<file path="src/rtl/piso_shift_reg.sv">
// Parallel-in serial-out shifter: accepts a word via valid/ready and emits it one bit per clock.
// First bit appears the cycle after the accepting edge; back-to-back words stream with no gap.
module piso_shift_reg #(
  parameter int WIDTH     = 4,
  parameter bit MSB_FIRST = 1'b1
) (
  input  logic             clk,
  input  logic             rst_n,
  input  logic [WIDTH-1:0] din,
  input  logic             din_valid,
  output logic             din_ready,
  output logic             sout,
  output logic             sout_valid,
  output logic             busy,
  output logic             done
);

  localparam int CNT_W = (WIDTH > 2) ? $clog2(WIDTH) : 1;
  localparam logic [CNT_W-1:0] LAST = CNT_W'(WIDTH - 1);

  typedef enum logic {IDLE, SHIFT} state_t;

  state_t           state;
  logic [WIDTH-1:0] shreg;
  logic [CNT_W-1:0] bit_cnt;
  logic [CNT_W-1:0] cnt_nxt;
  logic             take;

  assign take    = din_valid & din_ready;
  assign cnt_nxt = bit_cnt + CNT_W'(1);

  // Bit presented next from a word, and the word with that bit consumed.
  function automatic logic head(input logic [WIDTH-1:0] w);
    return MSB_FIRST ? w[WIDTH-1] : w[0];
  endfunction

  function automatic logic [WIDTH-1:0] advance(input logic [WIDTH-1:0] w);
    return MSB_FIRST ? {w[WIDTH-2:0], 1'b0} : {1'b0, w[WIDTH-1:1]};
  endfunction

  always_ff @(posedge clk or negedge rst_n) begin
    if (!rst_n) begin
      state      <= IDLE;
      shreg      <= '0;
      bit_cnt    <= '0;
      sout       <= 1'b0;
      sout_valid <= 1'b0;
      busy       <= 1'b0;
      done       <= 1'b0;
      din_ready  <= 1'b0;
    end else if (take) begin
      // Load from IDLE or from the last-bit cycle of the previous word.
      state      <= SHIFT;
      sout       <= head(din);
      shreg      <= advance(din);
      bit_cnt    <= '0;
      sout_valid <= 1'b1;
      busy       <= 1'b1;
      done       <= 1'b0;
      din_ready  <= 1'b0;
    end else if (state == SHIFT && bit_cnt != LAST) begin
      sout       <= head(shreg);
      shreg      <= advance(shreg);
      bit_cnt    <= cnt_nxt;
      done       <= (cnt_nxt == LAST);
      din_ready  <= (cnt_nxt == LAST);
    end else begin
      // Idle, or finishing a word with nothing queued behind it.
      state      <= IDLE;
      shreg      <= '0;
      bit_cnt    <= '0;
      sout       <= 1'b0;
      sout_valid <= 1'b0;
      busy       <= 1'b0;
      done       <= 1'b0;
      din_ready  <= 1'b1;
    end
  end

endmodule

</file>
<file path="config.mk">
export PLATFORM = asap7
export DESIGN_NAME = piso_shift_reg
export DESIGN_NICKNAME = d
export VERILOG_FILES = /design/src/rtl/piso_shift_reg.sv
export SDC_FILE = /design/constraint.sdc
export NUM_CORES = 1
export LEC_CHECK = 0
export BUFFER_PORTS_ARGS = -buffer_cell BUFx2_ASAP7_75t_R
export CORE_AREA = 1.5 1.5 5.6 5.8
export CORNER = WC
export CTS_BUF_LIST = BUFx8_ASAP7_75t_R
export CTS_CLUSTER_SIZE = 30
export DETAILED_ROUTE_END_ITERATION = 8
export DIE_AREA = 0 0 7.1 7.3
export SYNTH_ARGS = -nofsm -noshare
export SYNTH_HDL_FRONTEND = slang
export SYNTH_SLANG_ARGS = --single-unit
</file>
<file path="constraint.sdc">
# times in ps, capacitances in fF
create_clock -name clk -period 260 [get_ports clk]
set_input_delay 52 -clock clk [delete_from_list [all_inputs] [get_ports clk]]
set_output_delay 52 -clock clk [all_outputs]
set_load 0.5 [all_outputs]
</file>
==> results_dict.tcl, run 1 <==
set metrics [dict create \
    ys_ff_latch 9 \
    critPathBufInv 2 \
    worst-slew-pin-transition_ps 71.69 \
    relSlewSlack_pct 77.60 \
    regToRegSetupSlack_ps 5 \
    layout_common_cells "12 x BUFx2, 9 x DFFASRHQNx1, 9 x TIEHIx1" \
    cts.sinks 9 \
    worstSetupPathType "reg -> out" \
    pwr-share-clk_pct 28.8 \
    hold_violations 0 \
    place_ws_ps 31.55 \
    power_density_mw_per_mm2 18140 \
    yosysWarningCount 1 \
    combPwrFrac_pct 35.4 \
    stdcell_area_um2 8.281 \
    cpMaxStageDelayCell "DFFASRHQNx1" \
    arrival_ps 211 \
    rsz0062_at_grt "yes" \
    clockRootBuffer "BUFx8" \
    place.gp.congestion 0.4575 \
    drive_above_1_share_pct 40.68 \
    synthAdderAreaFrac_pct 0 \
    routed-via-count 385 \
    die_x_um 7.100 \
    synth.avg_cell_area_um2 0.1579 \
    postPlaceCellArea_um2 7.217 \
    ys_types 14 \
    drtIter0Drc 1 \
    violations "negative setup slack" \
    min_from "din[0]" \
    cpPeakStageDelay_ps 99 \
    worstPathMaxFanout 3 \
    syn_area_um2 5.526 \
    power_frac_seq_pct 35.8 \
    fin_crit_ps 263.2 \
    cts_buffer_depth 2 \
    status "finished with violations" \
    switching_share_pct 28.20 \
    cts_buffers 3 \
    drtAntennaViolNets 0 \
    fillers 79 \
    switching_power_mw 0.04236 \
    cp_top_family "flip-flops" \
    startpoint "state" \
    fp-row-count 15 \
    postSynthCellCount 35 \
    die_height_um 7.300 \
    grt_max_degree 10 \
    ir_drop_v 0.003738 \
    r2r-start "din_ready" \
    synth_xor_area_share_pct 0 \
    final_common_cell "BUFx2" \
    maxCapViolCount 0 \
    route.detailed.vias_per_inst 4.326 \
    core_area_um2 16.40 \
    synth_seq_area_share_pct 61.74 \
    routed_wirelength_um 100 \
    grt_overflow_total 0 \
    syn_to_final_growth_pct 49.86 \
    drc_errors 0 \
    start_util_pct 33.69 \
    clk_pin_slew_worst_paths_ps 16 \
    crit_path_start_kind "flip-flop" \
    end_kind "primary output" \
    io_pins 12 \
    cts_tree "done" \
    nets 67 \
    grt.total_usage_pct 2.683 \
    crit_chain "INVx2 -> BUFx3" \
    setup_ws_ps -3.171 \
    p_leak_nw 73.19 \
    wl_per_cell_um 1.124 \
    clk_latency_ps 59 \
    portBuffers 11 \
    crit_required_ps 208 \
    setup_viol 2 \
    p_int_mw 0.1078 \
    dp_hpwl_um 75.80 \
    drt_first_pass_iters 2 \
    slew_violations 0 \
    clock_skew_ps 1.239 \
    power_mw 0.1502 \
    synthSimpleGateAreaFrac_pct 12.14 \
    grt_pass1_vias 366 \
    hp-class "in -> reg" \
    grt_pass1_wl_um 161 \
    die_area_um2 51.83 \
    synth_comb_area_leader "buffers and inverters" \
    fin_crit_sh_pct 101.2 \
    timing.fmax_mhz 3800 \
    cts-htree-levels 1 \
    n_antenna_cell 0 \
    synth_compound_area_share_pct 12.14 \
]
## cell type report
cell class	instances	area [um^2]	share of cell area (%)
flip-flops and latches	9	3.412	41.20
multi-input cells	13	1.341	16.20
repair buffers	16	1.283	15.49
well taps	30	0.8748	10.56
clock buffers	3	0.5249	6.338
inverters	8	0.4082	4.930
tie cells	9	0.3937	4.754
clock inverters	1	0.04374	0.5282
## worst register-to-register path, stage delays in order, from the launching register on
cell         delay (ps)
DFFASRHQNx1          95
INVx4                17
BUFx3                32
AOI21x1              34
AO32x1               46
## per-layer routing
metal	routed length, um	vias to the layer above	global-route usage [%]
M2	37	208	4.979
M7	0	-	0
M5	9	0	2.629
M1	-	145	-
M3	46	21	4.477
M6	0	0	0
M4	6	11	1.379
## synth_stat cells, drive strengths merged
| cell | number | area share [%] |
|---|---|---|
| AND3 | 3 | 4.7 |
| AND2 | 2 | 4.2 |
| INV | 8 | 7.1 |
| OR2 | 1 | 1.6 |
| DFFASRHQN | 9 | 62 |
| TIEHI | 1 | 0.79 |
| BUF | 4 | 6.1 |
| AO32 | 3 | 6.3 |
| NAND2 | 1 | 1.6 |
| AO21 | 1 | 1.6 |
| AOI21 | 2 | 4.2 |
## cells by family after synthesis
logic type             count (synthesis)
AOI/OAI and AO/OA                      6
DFF                                    9
other                                  1
buffers and inverters                 12
and+or+nand+nor                        7
## metrics by stage
stage | std cells | TNS [ps] | util, % | hold WS, ps
detailed placement | 80 | 0 | 44.00 | 58.11
floorplan | 43 | 0 | - | 23.75
global placement | 80 | 0 | 44.00 | 58.03
CTS | 88 | -1.663 | 49.42 | 15.73
global route | 89 | -18.15 | 50.49 | 15.51
finish | 89 | -6.324 | 50.49 | 15.84
## worst paths after layout
check	endpoint	cells past startpoint
worst max-delay path	busy	2
worst min-delay path	shreg[1]	2
worst max register to register	shreg[2]	4
worst min register to register	din_ready	1
max in group asynchronous	bit_cnt[0]	2
min in group asynchronous	bit_cnt[1]	2
## what timing repair did
action,4_1_cts,5_1_grt
gates cloned,0,0
hold endpoints to repair,9,0
endpoints found under the setup margin,3,3
setup buffers,3,1
gates resized for setup,1,4
hold buffers,1,0
## sequential cells by signal, summed over array words and instances (netlist names)
signal     flops
shreg          3
bit_cnt        2
sout           1
din_ready      1
done           1
state          1
## power groups by stage
stage	Sequential [mW]	Combinational (mW)	Clock [mW]
final	0.0538	0.0532	0.0432
after global routing	0.0548	0.0561	0.0453
after CTS	0.0537	0.0479	0.0437
after detailed placement	0.0542	0.0412	0
after global placement	0.0542	0.0410	0
after floorplan	0.0535	0.0347	0
(Power assumes the default switching activity.)
==> inputs of run 2 (changes only) <==
--- a/config.mk
+++ b/config.mk
@@ -6,9 +6,10 @@
 export NUM_CORES = 1
 export LEC_CHECK = 0
 export BUFFER_PORTS_ARGS = -buffer_cell BUFx2_ASAP7_75t_R
+export CAP_MARGIN = 25
 export CORE_AREA = 1.5 1.5 5.6 5.8
 export CORNER = WC
-export CTS_BUF_LIST = BUFx8_ASAP7_75t_R
+export CTS_BUF_LIST = BUFx16f_ASAP7_75t_R
 export CTS_CLUSTER_SIZE = 30
 export DETAILED_ROUTE_END_ITERATION = 8
 export DIE_AREA = 0 0 7.1 7.3
==> results_dict.tcl, run 2 (synthesis results as in run 1) <==
set metrics [dict create \
    grt_pass1_vias 349 \
    portBuffers 11 \
    drive_above_1_share_pct 38.60 \
    slew_violations 0 \
    maxCapViolCount 0 \
    clockRootBuffer "BUFx16f" \
    hold_violations 0 \
    core_area_um2 16.40 \
    cts_buffers 3 \
    fin_crit_ps 251.5 \
    place_ws_ps 31.55 \
    worst-slew-pin-transition_ps 71.07 \
    syn_to_final_growth_pct 53.03 \
    relSlewSlack_pct 77.79 \
    worstSetupPathType "reg -> out" \
    fin_crit_sh_pct 96.75 \
    io_pins 12 \
    setup_ws_ps 8.451 \
    cts-htree-levels 1 \
    drtIter0Drc 0 \
    whs_ps 6.794 \
    dp_hpwl_um 75.80 \
    status "finished, final reports clean" \
    drtAntennaViolNets 0 \
    start_util_pct 33.69 \
    drc_errors 0 \
    largest-register "shreg" \
    grt_pass1_wl_um 156 \
    final_common_cell "BUFx2" \
    clk_latency_ps 48 \
    drt_first_pass_iters 1 \
    place.gp.congestion 0.4575 \
    crit_path_start_kind "flip-flop" \
    clk_pin_slew_worst_paths_ps 11 \
    stdcell_area_um2 8.456 \
    cts.sinks 9 \
    wl_per_cell_um 1.195 \
    largest_reg_flops 3 \
    p_leak_nw 78.87 \
    die_height_um 7.300 \
    layout_common_cells "14 x BUFx2, 9 x DFFASRHQNx1, 9 x TIEHIx1" \
    r2r-start "state" \
    setup_viol 0 \
    worstPathMaxFanout 4 \
    timing.rr.end "shreg[2]" \
    route.detailed.vias_per_inst 4.529 \
    hold_buffers 0 \
    fp-row-count 15 \
    power_density_mw_per_mm2 21200 \
    cts_buffer_depth 2 \
    end_kind "primary output" \
    crit_required_ps 208 \
    routed-via-count 394 \
    regToRegSetupSlack_ps 9 \
    ir_drop_v 0.005768 \
    reg2reg_depth 3 \
    die_area_um2 51.83 \
    cts_tree "done" \
    grt_overflow_total 0 \
    routed_wirelength_um 104 \
    nets 65 \
    clock_skew_ps 1.428 \
    hp-class "in -> async" \
    die_x_um 7.100 \
    grt_max_degree 10 \
    top_regs "shreg (3), bit_cnt (2)" \
    grt.total_usage_pct 2.740 \
    timing.fmax_mhz 3975 \
    arrival_ps 200 \
    tns_ps 0 \
    postPlaceCellArea_um2 7.217 \
    n_antenna_cell 0 \
]
[run 2: changes by cell type in the layout (fill, tap and decap cells not counted), sizes merged]
cell / change
BUF: -2
[run 2: worst max-delay path by stage]
stage / depth (start not counted) / slack, ps / end / from
3_3_place_gp: 2 / 33 / shreg[2] / bit_cnt[1]
6_report: 2 / 8 / busy / state
4_1_cts: 2 / 5 / busy / state
2_1_floorplan: 4 / 17 / shreg[2] / din_ready
3_5_place_dp: 3 / 32 / shreg[2] / din_ready
5_1_grt: 2 / -0.4 / sout_valid / state
[run 2: final cells by class]
cell class / count / area (um^2)
clock buffer: 3 / 0.9623
clock inverter: 1 / 0.04374
fill: 78 / 7.946
inverter: 8 / 0.4082
multi-input combinational: 13 / 1.341
sequential: 9 / 3.412
tap: 30 / 0.8748
tie: 9 / 0.3937
timing repair buffer: 14 / 1.021
[run 2: power breakdown]
part	switching [mW]	total [mW]	internal (mW)
Combinational	0.0209	0.0464	0.0254
Sequential	0.00805	0.0538	0.0458
Clock	0.0164	0.0790	0.0626
Total	0.0453	0.179	0.134
[run 2: critical path, stage by stage (launching register included)]
cell and delay (ps):
DFFASRHQNx1 95, INVx2 25, BUFx2 30
[run 2: stage by stage]
step	total power, mW	utilization [%]	std cells
after floorplan	0.08817	-	43
after global placement	0.09522	44.00	80
after detailed placement	0.09538	44.00	80
after CTS	0.1771	50.67	85
after global routing	0.1862	51.56	87
final	0.1793	51.56	87
[run 2: layer usage]
metal,vias to the layer above,routed length (um),GRT usage [%]
M1,141,-,-
M2,218,37,5.050
M3,24,46,3.972
M4,11,8,2.028
M5,0,12,2.884
M6,0,0,0
M7,-,0,0
[run 2: repair_timing]
action | in CTS | in global routing
setup buffers | 1 | 2
setup endpoints to repair | 2 | 2
endpoints found under the hold margin | 0 | 0
gates resized for setup | 1 | 0
==> inputs of run 3 (changes only) <==
--- a/config.mk
+++ b/config.mk
@@ -5,6 +5,7 @@
 export SDC_FILE = /design/constraint.sdc
 export NUM_CORES = 1
 export LEC_CHECK = 0
+export ABC_AREA = 1
 export BUFFER_PORTS_ARGS = -buffer_cell BUFx2_ASAP7_75t_R
 export CAP_MARGIN = 25
 export CORE_AREA = 1.5 1.5 5.6 5.8
@@ -13,6 +14,7 @@
 export CTS_CLUSTER_SIZE = 30
 export DETAILED_ROUTE_END_ITERATION = 8
 export DIE_AREA = 0 0 7.1 7.3
+export SETUP_SLACK_MARGIN = 15.0
 export SYNTH_ARGS = -nofsm -noshare
 export SYNTH_HDL_FRONTEND = slang
 export SYNTH_SLANG_ARGS = --single-unit
==> results_dict.tcl, run 3 <==
set metrics [dict create \
    route.m4.wl_um 14 \
    whs_ps 7.293 \
    ys_types 15 \
    final_common_cell "BUFx2" \
    ir_drop_v 0.005127 \
    synthArstFlopShare_pct 100.0 \
    drc_errors 0 \
    place.gp.congestion 0.4768 \
    clockRootBuffer "BUFx16f" \
    grt_pass1_wl_um 174 \
    cts-htree-levels 1 \
    r2r-start "din_ready" \
    syn_area_um2 5.686 \
    reg2reg_depth 3 \
    start_util_pct 34.67 \
    cts.sinks 9 \
    core_area_um2 16.40 \
    place_ws_ps 13.58 \
    clk_latency_ps 48 \
    clk_pin_slew_worst_paths_ps 11 \
    wl_m2_um 41 \
    drtAntennaViolNets 0 \
    rsz0062_at_grt "yes" \
    synth_ff_type "DFFASRHQNx1" \
    synth.avg_cell_area_um2 0.1537 \
    setup_viol 1 \
    postSynthCellCount 37 \
    end_kind "primary output" \
    grt_max_degree 10 \
    fp-row-count 15 \
    wl_per_cell_um 1.160 \
    maxCapViolCount 0 \
    relSlewSlack_pct 80.07 \
    timing.fmax_mhz 3826 \
    fin_crit_ps 261.4 \
    layout_common_cells "12 x BUFx2, 9 x INVx1, 9 x DFFASRHQNx1, 9 x TIEHIx1, 4 x BUFx3" \
    n_antenna_cell 0 \
    drtIter0Drc 8 \
    worstPathMaxFanout 4 \
    dp_hpwl_um 81.50 \
    top_layer "M5" \
    arrival_ps 209 \
    fin_crit_sh_pct 100.5 \
    hp-class "in -> async" \
    grt_pass1_vias 381 \
    hold_violations 0 \
    worstSetupPathType "reg -> out" \
    yosysWarningCount 1 \
    clock_skew_ps 1.126 \
    power_density_mw_per_mm2 21410 \
    syn_to_final_growth_pct 59.75 \
    nets 72 \
    route.detailed.vias_per_inst 4.106 \
    worst-slew-pin-transition_ps 63.77 \
    routed-via-count 386 \
    cts_buffer_depth 2 \
    portBuffers 11 \
    violations "negative setup slack" \
    drt_first_pass_iters 2 \
    cts_tree "done" \
    top_regs "shreg (3), bit_cnt (2)" \
    stdcell_count 94 \
    die_area_um2 51.83 \
    startpoint "din_ready" \
    setup_ws_ps -1.390 \
    largest_reg_flops 3 \
    ys_top_cells_by_area "DFFASRHQNx1 60%, INVx1 6.9%, OAI21x1 6.2%, NAND2x2 5.1%, OR3x1 4.6%" \
    routed_wirelength_um 109 \
    grt_overflow_total 0 \
    synthDominantCellAreaShare_pct 60.00 \
    crit_required_ps 208 \
    p_leak_nw 87.59 \
    die_x_um 7.100 \
    cts_buffers 3 \
    wl_m3_um 47 \
    drive_above_1_share_pct 40.63 \
    synth_seq_area_share_pct 60.00 \
    ys_ff_latch 9 \
    largest-register "shreg" \
    synth_commonest_cells "9 x DFFASRHQNx1, 9 x INVx1, 3 x OAI21x1, 3 x OR3x1" \
    io_pins 12 \
    crit_path_start_kind "flip-flop" \
    grt.total_usage_pct 3.024 \
    status "finished with violations" \
    die_height_um 7.300 \
    synth_top_area_cell "DFFASRHQNx1" \
    slew_violations 0 \
    placed_cells 86 \
]
-- run 3: changes by cell type in the layout (fill, tap and decap cells not counted), moves of 2 or more --
cell     change
OR3x1        +3
INVx1        +2
BUFx2        -2
BUFx3        +4
NAND2x2      +2
AO32x1       -3
OAI21x1      +3
-- run 3: final timing paths --
path | slack [ps] | end
worst max-delay path | -1 | din_ready
worst min-delay path | 7 | sout
worst max register to register | 8 | shreg[2]
worst min register to register | 76 | sout
max in group asynchronous | 238 | state
min in group clk | 30 | shreg[1]
-- run 3: per-layer routing --
| layer | vias to the layer above | GRT usage, % |
|---|---|---|
| M7 | - | 0 |
| M1 | 156 | - |
| M4 | 10 | 2.839 |
| M5 | 0 | 2.290 |
| M3 | 19 | 4.729 |
| M2 | 201 | 5.409 |
| M6 | 0 | 0 |
-- run 3: worst max-delay path, stage by stage, from the launching register on --
cell	delay (ps)
DFFASRHQNx1	107
INVx4	25
BUFx3	29
-- run 3: cells by family after synthesis --
| group | synth area share (%) |
|---|---|
| AOI/OAI and AO/OA | 11.54 |
| buffers and inverters | 9.744 |
| DFF | 60.00 |
| other | 0.7692 |
| and+or+nand+nor | 17.95 |
-- run 3: final cells by class --
cell class                 instances  area, um^2
clock buffer                       3      0.9623
fill                              88       7.319
tap                               30      0.8748
clock inverter                     1     0.04374
timing repair buffer              16       1.225
multi-input combinational         16       1.677
inverter                          10      0.4957
sequential                         9       3.412
tie                                9      0.3937
-- run 3: power by group --
part	internal [mW]	switching (mW)
Sequential	0.0458	0.00710
Clock	0.0626	0.0165
Combinational	0.0325	0.0298
Total	0.141	0.0534
-- run 3: stage by stage --
| step | util (%) | setup TNS [ps] | instance area [um^2] | power (mW) |
|---|---|---|---|---|
| after floorplan | - | 0 | 6.036 | 0.09070 |
| after global placement | 47.02 | 0 | 7.713 | 0.1051 |
| after detailed placement | 47.02 | 0 | 7.713 | 0.1056 |
| after CTS | 55.38 | -1.347 | 9.083 | 0.1953 |
| after global routing | 55.38 | -7.358 | 9.083 | 0.2015 |
| final | 55.38 | -1.390 | 9.083 | 0.1944 |
-- run 3: repair_timing --
action                                  4_1_cts  5_1_grt
endpoints found under the setup margin        4        7
setup buffers                                 4        0
pin swaps                                     1        0
hold buffers                                  0        0
resized for setup                             4        0
